==> config.mk <==
export PLATFORM = ihp-sg13g2
export DESIGN_NAME = seq_pattern_decoder
export DESIGN_NICKNAME = d
export VERILOG_FILES = /design/src/rtl/seq_pattern_decoder.sv
export SDC_FILE = /design/constraint.sdc
export NUM_CORES = 1
export LEC_CHECK = 0
export BUFFER_PORTS_ARGS = -buffer_cell sg13g2_buf_2
export CAP_MARGIN = 20
export CORE_MARGIN = 20
export CORE_UTILIZATION = 57
export DETAILED_ROUTE_END_ITERATION = 12
export GPL_TIMING_DRIVEN = 0
export PLACE_DENSITY_LB_ADDON = 0.25
export SYNTH_ARGS = -nofsm -noshare
export SYNTH_HDL_FRONTEND = slang
export SYNTH_SLANG_ARGS = --single-unit
export TNS_END_PERCENT = 100
==> constraint.sdc <==
create_clock -name Clk -period 2 [get_ports Clk]
set_clock_uncertainty 0.2 [all_clocks]
set_input_delay 0.1 -clock Clk [delete_from_list [all_inputs] [get_ports Clk]]
set_output_delay 0.1 -clock Clk [all_outputs]
set_load 0.01 [all_outputs]
==> src/rtl/seq_pattern_decoder.sv <==
// Receive-side checker for the light-sequence generator: tracks which sequence
// runs on the active-low {CA,CB,CF,CG} lines, declares lock and counts illegal samples.
module seq_pattern_decoder #(
    parameter int unsigned LOCK_CYCLES = 2,
    parameter int unsigned ERR_W       = 8
) (
    input  logic             Clk,
    input  logic             Rst,
    input  logic             Tick,
    input  logic [3:0]       Seg,
    output logic [1:0]       Mode,
    output logic             Locked,
    output logic             Err,
    output logic [ERR_W-1:0] ErrCount
);

    typedef enum logic [1:0] {
        IDLE  = 2'b00,
        TRK_L = 2'b01,
        TRK_R = 2'b10,
        TRK_H = 2'b11
    } state_t;

    localparam logic [3:0] LOCK_N = 4'(LOCK_CYCLES);

    state_t     state, state_nx;
    logic [1:0] phase, phase_nx;
    logic [3:0] cnt, cnt_nx;
    logic [3:0] p;
    logic [1:0] last_ph, nxt_ph;
    logic [3:0] exp_pat;
    logic       reeval;
    logic       ev_close, ev_stop, ev_mismatch, ev_illegal;
    logic       err_nx, lock_nx;
    logic [1:0] mode_nx;

    assign p = ~Seg;

    function automatic logic [3:0] pattern(input state_t s, input logic [1:0] ph);
        logic [3:0] r;
        r = 4'b0000;
        case (s)
            TRK_L: case (ph)
                2'd1:    r = 4'b1000;
                2'd2:    r = 4'b1010;
                2'd3:    r = 4'b1011;
                default: r = 4'b0000;
            endcase
            TRK_R: case (ph)
                2'd1:    r = 4'b0100;
                2'd2:    r = 4'b0101;
                default: r = 4'b0000;
            endcase
            TRK_H:   r = (ph == 2'd1) ? 4'b1111 : 4'b0000;
            default: r = 4'b0000;
        endcase
        return r;
    endfunction

    always_comb begin
        case (state)
            TRK_L:   last_ph = 2'd3;
            TRK_R:   last_ph = 2'd2;
            TRK_H:   last_ph = 2'd1;
            default: last_ph = 2'd0;
        endcase
        nxt_ph  = (phase == last_ph) ? 2'd0 : phase + 2'd1;
        exp_pat = pattern(state, nxt_ph);
    end

    always_ff @(posedge Clk or negedge Rst) begin
        if (!Rst) begin
            state    <= IDLE;
            phase    <= '0;
            cnt      <= '0;
            Mode     <= '0;
            Locked   <= 1'b0;
            Err      <= 1'b0;
            ErrCount <= '0;
        end else begin
            state  <= state_nx;
            phase  <= phase_nx;
            cnt    <= cnt_nx;
            Mode   <= mode_nx;
            Locked <= lock_nx;
            Err    <= err_nx;
            if (err_nx && (ErrCount != '1))
                ErrCount <= ErrCount + 1'b1;
        end
    end

    // A mismatching sample is re-run through the IDLE rules so a new start
    // pattern is acquired immediately and costs exactly one Err.
    always_comb begin
        state_nx    = state;
        phase_nx    = phase;
        cnt_nx      = cnt;
        reeval      = 1'b0;
        ev_close    = 1'b0;
        ev_stop     = 1'b0;
        ev_mismatch = 1'b0;
        ev_illegal  = 1'b0;
        if (Tick) begin
            if (state == IDLE) begin
                reeval = 1'b1;
            end else if (p == exp_pat) begin
                phase_nx = nxt_ph;
                if (nxt_ph == 2'd0) begin
                    ev_close = 1'b1;
                    if (cnt < LOCK_N)
                        cnt_nx = cnt + 4'd1;
                end
            end else if ((phase == 2'd0) && (p == 4'b0000)) begin
                ev_stop  = 1'b1;
                state_nx = IDLE;
                phase_nx = '0;
                cnt_nx   = '0;
            end else begin
                ev_mismatch = 1'b1;
                reeval      = 1'b1;
            end
            if (reeval) begin
                phase_nx = 2'd1;
                cnt_nx   = '0;
                case (p)
                    4'b1000: state_nx = TRK_L;
                    4'b0100: state_nx = TRK_R;
                    4'b1111: state_nx = TRK_H;
                    default: begin
                        state_nx   = IDLE;
                        phase_nx   = '0;
                        ev_illegal = (p != 4'b0000);
                    end
                endcase
            end
        end
    end

    always_comb begin
        err_nx  = ev_mismatch | ev_illegal;
        lock_nx = Locked;
        mode_nx = Mode;
        if (ev_stop || ev_mismatch) begin
            lock_nx = 1'b0;
            mode_nx = 2'b00;
        end else if (ev_close && (cnt_nx == LOCK_N)) begin
            lock_nx = 1'b1;
            mode_nx = state;
        end
    end

endmodule

## Word level (Yosys, flattened, before mapping)

Index checks and enable logic that the tools add are counted.

- Flip-flop bits (word level): 20
- Bits in latches: 0
- Bits in writable memories: 0
- Memory bits (read-only): 0
- Input port bits: 7
- Output and inout bits: 12
- Logic and storage cells: 86
- Memories kept: 0

- Add/subtract/negate cells: 3
- Multipliers: 0
- Div/mod/pow operators: 0
- Magnitude comparators: 1
- Eq/ne operators: 15
- Shift-type cells: 0
- Muxes and demuxes: 43
- Bitwise gates (word level): 2
- Reduce and logical (&&, ||, !) cells: 15

Operators by type and width:

| operator | number |
|---|---|
| 4-bit 2-to-1 mux | 8 |
| 4-bit one-hot mux with 3 select lines | 2 |
| 1-bit 2-to-1 mux | 20 |
| 2-bit 2-to-1 mux | 10 |
| 2-bit one-hot mux with 3 select lines | 2 |
| 8-bit by 1-bit adder with 8-bit output (second input constant) | 1 |
| 2-bit == test (second input constant) | 4 |
| 4-bit == test (second input constant) | 2 |
| 8-bit != test (second input constant) | 1 |
| 2-bit zero test | 3 |
| 3-bit one-hot mux with 2 select lines | 1 |
| 4-bit by 1-bit adder with 4-bit output (second input constant) | 1 |
| 2-bit by 1-bit == test with 1-bit output (second input constant) | 2 |
| 4-bit by 2-bit == test with 1-bit output (second input constant) | 1 |
| 4-bit by 3-bit == test with 1-bit output (second input constant) | 1 |
| 4-bit == test | 1 |
| 4-bit zero test | 1 |
| 4-bit by 2-bit < comparator with 1-bit output (second input constant) | 1 |
| 2-bit by 1-bit != test with 1-bit output (second input constant) | 2 |
| 4-bit NOT | 1 |
| 4-bit AND reduction | 1 |
| 2-bit nonzero test | 2 |
| 4-bit nonzero test | 1 |
| 1-bit logical AND | 3 |
| other kinds (7) | 7 |

## Longest topological paths before layout

Gate-level depths: netlist of run 1.

- Depth after elaboration: 17
- Depth in mapped cells: 8
- Mapped depth without buffers: 6

## Worst setup path before layout of run 1

OpenSTA, ideal clock, no wires.

- Kind: reg2reg
- Start point: reg state[1]
- End point: reg cnt[1]
- Setup time: 0.117 ns
- Data arrival time: 1.157 ns
- Data required time: 1.683 ns
- Setup slack: 0.526 ns
- Stages on the path, launching flop included: 9
- Path through: dfrbpq_1 -> buf_4 -> nand4_1 -> o21ai_1 -> o21ai_1 -> a221oi_1 -> buf_2 -> and4_1 -> a21o_1

- Longest elaborated chain between the ends: 13
- Elaborated cells on any way between the ends: 24
- Classes of those cells: 8 x eq/ne; 14 x mux; 2 x reduce/logical

RTL lines:

| what | RTL line | text |
|---|---|---|
| start: declaration | 26 | `state_t state, state_nx;` |
| start signal: assignment | 81 | `state <= state_nx;` |
| 2-bit == test / 2-bit by 1-bit == test with 1-bit output (equally long branches) | 42, 61 |  |
| 2-bit one-hot mux with 3 select lines | 61 | `case (state)` |
| 2-bit == test | 67 | `nxt_ph = (phase == last_ph) ? 2'd0 : phase + 2'd1;` |
| 2-bit 2-to-1 mux | 67 |  |
| 2-bit == test (tied with other cells) | 43 | `TRK_L: case (ph)` |
| 4-bit one-hot mux with 3 select lines (tied with other cells) | 43 |  |
| 4-bit one-hot mux with 3 select lines | 42 | `case (s)` |
| 4-bit == test | 106 | `end else if (p == exp_pat) begin` |
| 1-bit 2-to-1 mux | 106 |  |
| 1-bit 2-to-1 mux | 104 | `if (state == IDLE) begin` |
| 1-bit 2-to-1 mux | 103 | `if (Tick) begin` |
| 4-bit 2-to-1 mux * | 122 | `if (reeval) begin` |
| 4-bit 2-to-1 mux * | 103 |  |
| named net cnt_nx[1] | 28 | `logic [3:0] cnt, cnt_nx;` |
| end signal: assignment | 83 | `cnt <= cnt_nx;` |
| end: declaration | 28 |  |

Mark *: on every way through the listed nets, which the timed path passes. The rest lies on a longest branch. The select of a mux whose other input is x is not followed.
A chain may end at the register's enable or synchronous reset.

## Worst setup path after layout of run 1

- Start point: reg phase[0]
- End point: reg cnt[1]

- Longest elaborated chain between the ends: 11
- Elaborated cells on any way between the ends: 24
- Classes of those cells: 1 x add/sub; 5 x eq/ne; 15 x mux; 3 x reduce/logical

RTL lines:

| what | RTL line | text |
|---|---|---|
| start: declaration | 27 | `logic [1:0] phase, phase_nx;` |
| start signal: assignment | 82 | `phase <= phase_nx;` |
| 2-bit by 1-bit adder with 2-bit output / 2-bit == test (equally long branches) | 67 |  |
| 2-bit 2-to-1 mux | 67 |  |
| 2-bit == test (tied with other cells) | 43 |  |
| 4-bit one-hot mux with 3 select lines (tied with other cells) | 43 |  |
| 4-bit one-hot mux with 3 select lines | 42 |  |
| 4-bit == test | 106 |  |
| 1-bit 2-to-1 mux | 106 |  |
| 1-bit 2-to-1 mux | 104 |  |
| 1-bit 2-to-1 mux | 103 |  |
| 4-bit 2-to-1 mux * | 122 |  |
| 4-bit 2-to-1 mux * | 103 |  |
| named net cnt_nx[1] | 28 |  |

Marks and branches as above.

==> implementation parameters, run 1 <==
Parameter                              Value

Logic synthesis
  Cells after Synth    between 150 and 200
  Fraction of post-synthesis cell area in the top cell type by area    0.417
  Post-synthesis cell area    0.00235 mm^2
  Flip-flop cell with the highest count after synthesis    dfrbpq_1
  Synth top area cells    dfrbpq_1 (42%), o21ai_1 (9.7%), nand3_1 (4.2%), and2_1 (3.1%), nand2b_1 (3.1%)
  Sequential fraction of the synthesis area    0.417
  Avg Inst Size Synth    15.1 um^2
  Synth Register Bits    20
  Syn. warnings    1
  Post-synth net total    163
  Netlist cell types    30
  Cell taking the most area after synthesis    dfrbpq_1

Floorplan
  I/O pins    19
  Initial core utilization    0.609
  Well-Tap Cells    0
  Number of placement rows    16
  Area inside the core boundary    0.00386 mm^2
  Die area    0.0109 mm^2
  Die Y    about 100 um
  Die span in x    104 um

Flow run
  Max Cap Viol    0

Power and ir drop
  Leakage power figure    86.9 nW
  Worst vdd ir    about 0.0042 V
  Power density cells    384 mW/mm^2

Layout
  Ratio of cells with drive above 1 in the final layout    0.167
  Most used cells in the layout excluding fill and tap cells    buf_2 (26), o21ai_1 (25), dfrbpq_1 (20)
  Total number of nets in the final design    around 200
  Register area    980 um^2
  Area of all placed cells without fillers    about 0.0027 mm^2
  Layout overhead on the synthesized area    13.4%
  Ant. Diodes    0
  # fillers    200
  Most common cell after layout, fill and taps aside    buf_2
  Fin cells    192
  Area taken by multi-input logic gates    0.00122 mm^2

Drt
  Via density per instance    6.52
  First-pass detailed-route iteration total    4
  DR vias    1,252
  Number of nets with antenna violations after detailed routing    0
  Drt initial violations    71
  Final WL    4.63 mm
  Number of design rule violations left after detail routing    0
  Routed wirelength normalized by instance count    24.1 um

Placement
  Number of I/O port buffers    17
  Final estimated routing congestion in global placement    0.499
  Dpl cells    around 190
  Half-perimeter wire length of the detailed placement result    approximately 3.6 mm
  Area after DPL    around 0.0026 mm^2

STA
  Count of endpoints failing hold in the final timing report    0
  Share of the clock period used by the worst path    0.945
  Setup TNS    0 ns
  Clock period minus worst slack    about 1.9 ns
  Max-slew violations    0
  Unrepaired setup endpoints after global routing    false
  Pins over their fanout limit    0
  Max Freq    529 MHz
  Slew HR    0.863
  Setup violators final    0
  Worst-margin pin slew    0.343 ns

Global routing
  Total congestion overflow after global routing    0
  Maximum number of pins on one net before global-route repair    9
  Total GRT Usage    0.0635
  Vias in the first global route    1,243
  Antenna violations before repair    0
  First-pass GRT wire length    7.55 mm

Clocking
  CTS H-tree depth    2
  Clock Latency Late Sink    0.20 ns
  Clock tree from TritonCTS    done
  Clock tree sinks    20
  Maximum root-to-sink buffer count    2
  Inserted Clock Buffers    5
  Clk slew on worst S/H paths    0.06 ns
  CTS Root Buffer Type    buf_2

Setup path
  CP cell instances    buf_4 -> buf_1 -> nand4_1 -> o21ai_1 -> o21ai_1 -> a221oi_1 -> buf_2 -> buf_2 -> and4_1 -> a21o_1
  Worst-path cell with the longest stage delay    dfrbpq_1
  Required time worst endpoint    about 1.9 ns
  Worst setup path category    flop to flop
  Largest fanout on the critical path    8
  Crit path launch type    flop
  CP peak stage delay    0.22 ns
  Critical Path AT    1.76 ns
  Type of element capturing the critical path    flop

Run status
  Outcome    complete, no violations

Min path
  Type of the most critical hold path    input pin to flop
[cell families (layout without fill, tap and decap cells)]
logic type,count (synthesis),count (layout),synth area share
AO/OA/AOI/OAI,41,41,0.175
XOR/XNOR,9,9,0.0556
buffers and inverters,16,52,0.0656
flip-flops,20,20,0.417
multiplexers,1,1,0.00772
AND/OR/NAND/NOR,69,69,0.280
[sequential cells by signal (all words and copies together), names as in the netlist]
name and cells:
cnt 4, state 2, ErrCount 8, Err 1, Locked 1, phase 2
Mode 2
[what timing repair did]
item / CTS / global route
gates resized for setup: 0 / 2
setup endpoints to repair: 1 / 9
endpoints found under the hold margin: 1 / 0
pin swaps: 1 / 1
hold buffers: 1 / 0
gates cloned: 0 / 0
setup buffers: 1 / 0
[stage by stage]
stage	hold slack (ns)	total power (W)	setup slack (ns)	utilization
after detailed placement	0.0661	0.000892	-0.00895	0.671
final	0.0207	0.00102	0.111	0.690
after CTS	0.0130	0.00102	0.0265	0.689
after global placement	0.0643	0.000875	0.323	0.648
after global routing	0.0222	0.00106	0.00837	0.690
after floorplan	-0.00299	0.000796	0.526	-
[final cells by class]
class / instances / share of cell area
inverters: 7 / 0.0143
multi-input cells: 120 / 0.456
clock buffers: 5 / 0.0170
repair buffers: 31 / 0.101
flip-flops and latches: 20 / 0.368
plain buffers: 9 / 0.0436
[synth_stat cells, types with 2 or more instances]
cell / number
nor2_1: 6
a221oi_1: 4
buf_1: 3
nand2b_2: 2
nand3_1: 11
inv_1: 7
dfrbpq_1: 20
nand2_1: 8
nand2b_1: 8
buf_4: 2
a21oi_1: 7
and4_1: 2
and2_1: 8
buf_8: 2
o21ai_1: 25
or2_1: 4
nand3b_1: 2
nor3_1: 8
or3_1: 3
xnor2_1: 4
xor2_1: 5
nand4_1: 3
buf_2: 2
a21o_1: 4
[critical path, delay by kind of cell (launching register included)]
kind                   cells  cell delay, ns
buffers and inverters      4            0.54
AO/OA/AOI/OAI              4            0.48
AND/OR/NAND/NOR            2            0.33
flip-flops                 1            0.22
[power breakdown]
part | switching [W] | internal [W] | total, W
registers | 0.0000491 | 0.000631 | 0.000680
clock network | 0.0000826 | 0.0000498 | 0.000132
logic | 0.000109 | 0.000100 | 0.000209
[layer usage]
layer,routed length (um),global-route usage,up-vias
Metal2,2550,0.168,560
Metal4,187,0,0
Metal1,-,-,641
Metal3,1890,0.0955,51
Metal5,0,0,-
[worst paths after layout]
| path | startpoint | end | slack (ns) | depth (start not counted) |
|---|---|---|---|---|
| max in group asynchronous | Rst | state[1] | 1.26 | 3 |
| setup reg to reg | phase[0] | cnt[1] | 0.11 | 10 |
| min in group asynchronous | Rst | ErrCount[2] | 0.05 | 2 |
| hold reg to reg | cnt[3] | cnt[3] | 0.08 | 1 |
| hold / removal | Tick | ErrCount[1] | 0.02 | 5 |
| setup / recovery | phase[0] | cnt[1] | 0.11 | 10 |
Note: power is estimated with default switching activity, not from simulation.
==> run 2: changes to the inputs <==
--- a/config.mk
+++ b/config.mk
@@ -5,11 +5,11 @@
 export SDC_FILE = /design/constraint.sdc
 export NUM_CORES = 1
 export LEC_CHECK = 0
-export BUFFER_PORTS_ARGS = -buffer_cell sg13g2_buf_2
 export CAP_MARGIN = 20
-export CORE_MARGIN = 20
-export CORE_UTILIZATION = 57
+export CORE_AREA = 20 20 83 86
 export DETAILED_ROUTE_END_ITERATION = 12
+export DIE_AREA = 0 0 103 106
+export DONT_BUFFER_PORTS = 1
 export GPL_TIMING_DRIVEN = 0
 export PLACE_DENSITY_LB_ADDON = 0.25
 export SYNTH_ARGS = -nofsm -noshare
==> constraint.sdc (replaced) <==
create_clock -name Clk -period 1.97 [get_ports Clk]
set_clock_uncertainty 0.2 [all_clocks]
set_input_delay 0.0985 -clock Clk [delete_from_list [all_inputs] [get_ports Clk]]
set_output_delay 0.0985 -clock Clk [all_outputs]
set_load 0.01 [all_outputs]
==> run 2 against run 1 <==
Compared with the run above:
- non-clock buffer count is 9 lower
- die area up 0.55%
- clock-buffer cell count unchanged
- critical path type unchanged
- largest cell class unchanged
- worst setup slack gained 0.022 ns
- final cell count shrank 4.7%
==> implementation parameters, run 2 (synthesized netlist as in run 1, its figures left out) <==
Parameter                              Value

Run status
  Outcome    complete, no violations

Setup path
  Required time worst endpoint    around 1.9 ns
  Type of element capturing the critical path    flop
  Crit path launch type    flop
  Worst setup path category    flop to flop
  Critical Path AT    around 1.7 ns
  Largest fanout on the critical path    8

Layout
  Largest registers in the final layout    ErrCount (8), cnt (4)
  Most common cell after layout, fill and taps aside    o21ai_1
  # fillers    roughly 180
  Area of all placed cells without fillers    around 0.0026 mm^2
  Ant. Diodes    0
  Top register by number of flip-flops    ErrCount
  Layout overhead on the synthesized area    11.9%
  Most used cells in the layout excluding fill and tap cells    o21ai_1 (25), dfrbpq_1 (19), buf_1 (15)
  Ratio of cells with drive above 1 in the final layout    0.0984
  Largest register FFs    8
  Total number of nets in the final design    192

Drt
  WL Metal4    around 280 um
  WL Metal3    1.91 mm
  Drt initial violations    111
  First-pass detailed-route iteration total    4
  Final WL    between 4 and 5 mm
  DR vias    1,259
  Number of design rule violations left after detail routing    0
  Via density per instance    6.88
  Metal2 layer wirelength in the final routing    2.41 mm
  Routed wirelength normalized by instance count    between 20 and 30 um
  Number of nets with antenna violations after detailed routing    0

Power and ir drop
  Leakage power figure    86.9 nW
  Power density cells    379 mW/mm^2
  Worst vdd ir    0.00457 V

STA
  Count of endpoints failing hold in the final timing report    0
  Hold Worst Slack    roughly 0.016 ns
  Pins over their fanout limit    0
  Clock period minus worst slack    ~1.8 ns
  Share of the clock period used by the worst path    0.932
  Max Freq    544 MHz
  Setup violators final    0
  Worst-margin pin slew    0.325 ns
  Max-slew violations    0
  Slew HR    0.870

Global routing
  Total GRT Usage    0.0616
  Maximum number of pins on one net before global-route repair    21
  Total congestion overflow after global routing    0
  First-pass GRT wire length    around 7.5 mm
  Antenna violations before repair    0
  Vias in the first global route    1,225

Placement
  Half-perimeter wire length of the detailed placement result    3.34 mm
  Final estimated routing congestion in global placement    0.499
  Area after DPL    0.00241 mm^2
  Number of I/O port buffers    0

Clocking
  Maximum root-to-sink buffer count    2
  CTS Root Buffer Type    buf_2
  Clock tree sinks    20
  Clk slew on worst S/H paths    0.06 ns
  Clock tree from TritonCTS    done
  CTS H-tree depth    2
  Clock Latency Late Sink    between 0.15 and 0.2 ns
  Inserted Clock Buffers    5

Flow run
  Max Cap Viol    0

Min path
  Type of the most critical hold path    input pin to flop

Floorplan
  Well-Tap Cells    0
  Number of placement rows    16
  Area inside the core boundary    0.00377 mm^2
  I/O pins    19
  Die span in x    103 um
  Die Y    106 um
  Die area    0.0109 mm^2
  Initial core utilization    0.623
run 2: changes by cell type in the layout (fill, tap and decap cells not counted):
cell / before / now
buf_2: 26 / 10
dlygate4sd3_1: 1 / 7
buf_1: 14 / 15
dfrbpq_1: 20 / 19
dfrbpq_2: 0 / 1
nand2_1: 8 / 7
nand2_2: 0 / 1
run 2: critical path, cell delays in order (launching register included):
cell	delay, ns
dfrbpq_1	0.22
buf_8	0.09
buf_1	0.17
o21ai_1	0.11
o21ai_1	0.12
o21ai_1	0.12
a221oi_1	0.20
buf_2	0.14
buf_2	0.13
and4_1	0.17
a21o_1	0.07
run 2: power breakdown:
part           switching (W)  internal (W)
Clock              0.0000783     0.0000504
Sequential         0.0000703      0.000642
Combinational      0.0000787     0.0000778
run 2: layer usage:
metal | global-route usage | vias up | share of wire
Metal1 | - | 621 | -
Metal2 | 0.170 | 568 | 0.52
Metal3 | 0.0885 | 70 | 0.41
Metal4 | 0 | 0 | 0.062
Metal5 | 0 | - | 0
run 2: worst paths after layout:
check	from	to	slack [ns]	depth (start not counted)
max	phase[1]	cnt[1]	0.13	10
min	Seg[3]	Err	0.02	4
max reg2reg	phase[1]	cnt[1]	0.13	10
min reg2reg	cnt[3]	cnt[3]	0.08	1
max in group asynchronous	Rst	Err	0.92	3
min in group asynchronous	Rst	cnt[3]	0.36	2
run 2: stage by stage:
| step | setup WS [ns] | total power [W] | utilization | std cells | TNS (ns) |
|---|---|---|---|---|---|
| global placement | 0.302 | 0.000842 | 0.623 | 156 | 0 |
| global route | -0.0155 | 0.00104 | 0.697 | 183 | -0.0259 |
| finish | 0.133 | 0.000997 | 0.697 | 183 | 0 |
| CTS | 0.0227 | 0.000995 | 0.684 | 178 | 0 |
| detailed placement | -0.0168 | 0.000858 | 0.640 | 165 | -0.0172 |
| floorplan | 0.496 | 0.000808 | - | 156 | 0 |
run 2: what timing repair did:
action                                  4_1_cts  5_1_grt
hold buffers                                  7        0
gates resized for setup                       0        5
setup buffers                                 1        2
pin swaps                                     1        1
hold endpoints to repair                     27        0
endpoints found under the setup margin        3       12
run 2: layout make-up:
| cell class | instances | area (um^2) | area share |
|---|---|---|---|
| inverters | 7 | 38.1 | 0.0145 |
| plain buffers | 9 | 116 | 0.0442 |
| clock buffers | 5 | 45.4 | 0.0173 |
| repair buffers | 22 | 229 | 0.0870 |
| flip-flops and latches | 20 | 982 | 0.373 |
| multi-input cells | 120 | 1220 | 0.464 |
==> run 3: changes to the inputs <==
--- a/config.mk
+++ b/config.mk
@@ -6,9 +6,9 @@
 export NUM_CORES = 1
 export LEC_CHECK = 0
 export CAP_MARGIN = 20
-export CORE_AREA = 20 20 83 86
+export CORE_MARGIN = 20
+export CORE_UTILIZATION = 56
 export DETAILED_ROUTE_END_ITERATION = 12
-export DIE_AREA = 0 0 103 106
 export DONT_BUFFER_PORTS = 1
 export GPL_TIMING_DRIVEN = 0
 export PLACE_DENSITY_LB_ADDON = 0.25
==> constraint.sdc (replaced) <==
create_clock -name Clk -period 1.5 [get_ports Clk]
set_clock_uncertainty 0.2 [all_clocks]
set_input_delay 0.075 -clock Clk [delete_from_list [all_inputs] [get_ports Clk]]
set_output_delay 0.075 -clock Clk [all_outputs]
set_load 0.01 [all_outputs]
==> run 3 against run 2 <==
Compared with the run above:
- the run now ends with setup timing unresolved
- maximum frequency rose by 4.7%
- die area rose by 0.55%
- largest cell class unchanged
- routed wire length rose by 27%
- sequential power rose by 31%
- worst setup slack got worse by 0.39 ns
==> implementation parameters, run 3 (synthesized netlist as in run 1, its figures left out) <==
Parameter                              Value

Run status
  Outcome    finished, violations left
  Violations in the final reports    setup timing

Drt
  Routed wirelength normalized by instance count    28.2 um
  Final WL    5.86 mm
  Number of nets with antenna violations after detailed routing    0
  Number of design rule violations left after detail routing    0
  DR vias    roughly 1,500
  Via density per instance    roughly 7.3
  First-pass detailed-route iteration total    4
  Drt initial violations    roughly 180

STA
  Pins over their fanout limit    0
  Worst Setup Slack, final    -0.254 ns
  Share of the clock period used by the worst path    1.17
  Slew HR    0.892
  Clock period minus worst slack    1.75 ns
  Max-slew violations    0
  Setup violators final    20
  Max Freq    570 MHz
  Unrepaired setup endpoints after global routing    true
  Worst-margin pin slew    0.271 ns
  Count of endpoints failing hold in the final timing report    0

Power and ir drop
  Total power after layout    0.00138 W
  Worst vdd ir    roughly 0.0041 V
  Leakage power figure    82.3 nW
  Power density cells    453 mW/mm^2

Global routing
  Antenna violations before repair    0
  GRT Metal4 Usage    0.00587
  Total GRT Usage    0.0699
  Vias in the first global route    1,359
  Metal2 demand-to-capacity share in global routing    0.189
  Layer with the highest usage after global routing    Metal2
  Metal3 Use GR    0.0977
  Total congestion overflow after global routing    0
  Maximum number of pins on one net before global-route repair    21
  First-pass GRT wire length    8.38 mm

Setup path
  Startpoint of the worst register-to-register path    state[1]
  Worst reg2reg path depth    9
  Type of element capturing the critical path    flop
  Critical Path AT    roughly 1.6 ns
  Launching instance or port of the critical path    state[1]
  Required time worst endpoint    roughly 1.4 ns
  Worst setup path category    flop to flop
  Crit path launch type    flop
  Largest fanout on the critical path    8

Min path
  Worst hold start    Tick
  Type of the most critical hold path    input pin to flop
  Number of cells traversed by the worst hold path    4

Layout
  Largest register FFs    8
  Most used cells in the layout excluding fill and tap cells    buf_1 (33), o21ai_1 (25), dfrbpq_1 (17)
  Total number of nets in the final design    217
  Layout overhead on the synthesized area    29.6%
  Top register by number of flip-flops    ErrCount
  Ratio of cells with drive above 1 in the final layout    0.159
  Largest registers in the final layout    ErrCount (8), cnt (4)
  Ant. Diodes    0
  Most common cell after layout, fill and taps aside    buf_1

Placement
  Post-placement setup slack    -0.528 ns
  Half-perimeter wire length of the detailed placement result    roughly 3.3 mm
  Number of I/O port buffers    0
  Final estimated routing congestion in global placement    0.487

Floorplan
  Die area    0.0110 mm^2
  Area inside the core boundary    0.00389 mm^2
  Well-Tap Cells    0
  Initial core utilization    0.604
  Die Y    105 um
  Number of placement rows    16
  Die span in x    between 100 and 150 um
  I/O pins    19

Clocking
  CTS H-tree depth    2
  Inserted Clock Buffers    5
  Maximum root-to-sink buffer count    2
  Clk slew on worst S/H paths    0.06 ns
  Clock Latency Late Sink    0.20 ns
  Clock tree sinks    20
  Clock tree from TritonCTS    done
  CTS Root Buffer Type    buf_2

Flow run
  Max Cap Viol    0
[run 3: final cells by class]
cell class	instances	area [um^2]
clock buffer	5	45.4
multi-input combinational	120	1270
inverter	7	38.1
buffer	8	127
fill	137	846
sequential	20	985
timing repair buffer	48	575
[run 3: stage by stage]
stage / setup TNS (ns) / hold slack (ns) / instances / util / instance area, um^2
final: -4.10 / 0.0269 / 208 / 0.783 / 3040
after CTS: -1.55 / 0.0119 / 201 / 0.760 / 2960
after global routing: -5.80 / 0.0237 / 208 / 0.783 / 3040
after global placement: -1.38 / -0.0198 / 156 / 0.604 / 2350
after detailed placement: -7.06 / -0.0205 / 165 / 0.621 / 2410
after floorplan: 0 / -0.0280 / 156 / - / 2350
[run 3: worst max-delay path: stages (launching register included)]
cell and delay [ns]:
dfrbpq_2 0.20, buf_2 0.10, o21ai_1 0.18, o21ai_1 0.12, o21ai_1 0.19, a221oi_1 0.16, buf_2 0.12, buf_8 0.09
nor3_1 0.14, xor2_1 0.14
[run 3: layer usage]
layer   part of all wire  routed length [um]
Metal2              0.49                2860
Metal3              0.38                2210
Metal4              0.13                 766
Metal5            0.0056                  33
[run 3: report_power, final]
| part | internal [W] | switching, W |
|---|---|---|
| logic | 0.000139 | 0.000128 |
| clock network | 0.0000662 | 0.000109 |
| registers | 0.000843 | 0.0000917 |
| total | 0.00105 | 0.000330 |
[run 3: final timing paths]
check	to	slack (ns)
setup / recovery	ErrCount[3]	-0.25
hold / removal	cnt[1]	0.03
setup reg to reg	ErrCount[3]	-0.25
hold reg to reg	cnt[3]	0.09
max in group asynchronous	Err	0.49
min in group asynchronous	cnt[2]	0.32
[run 3: what timing repair did]
action	4_1_cts	5_1_grt
pin swaps	16	7
hold endpoints to repair	26	0
setup endpoints to repair	20	20
hold buffers	9	0
gates resized for setup	31	6
setup buffers	22	5
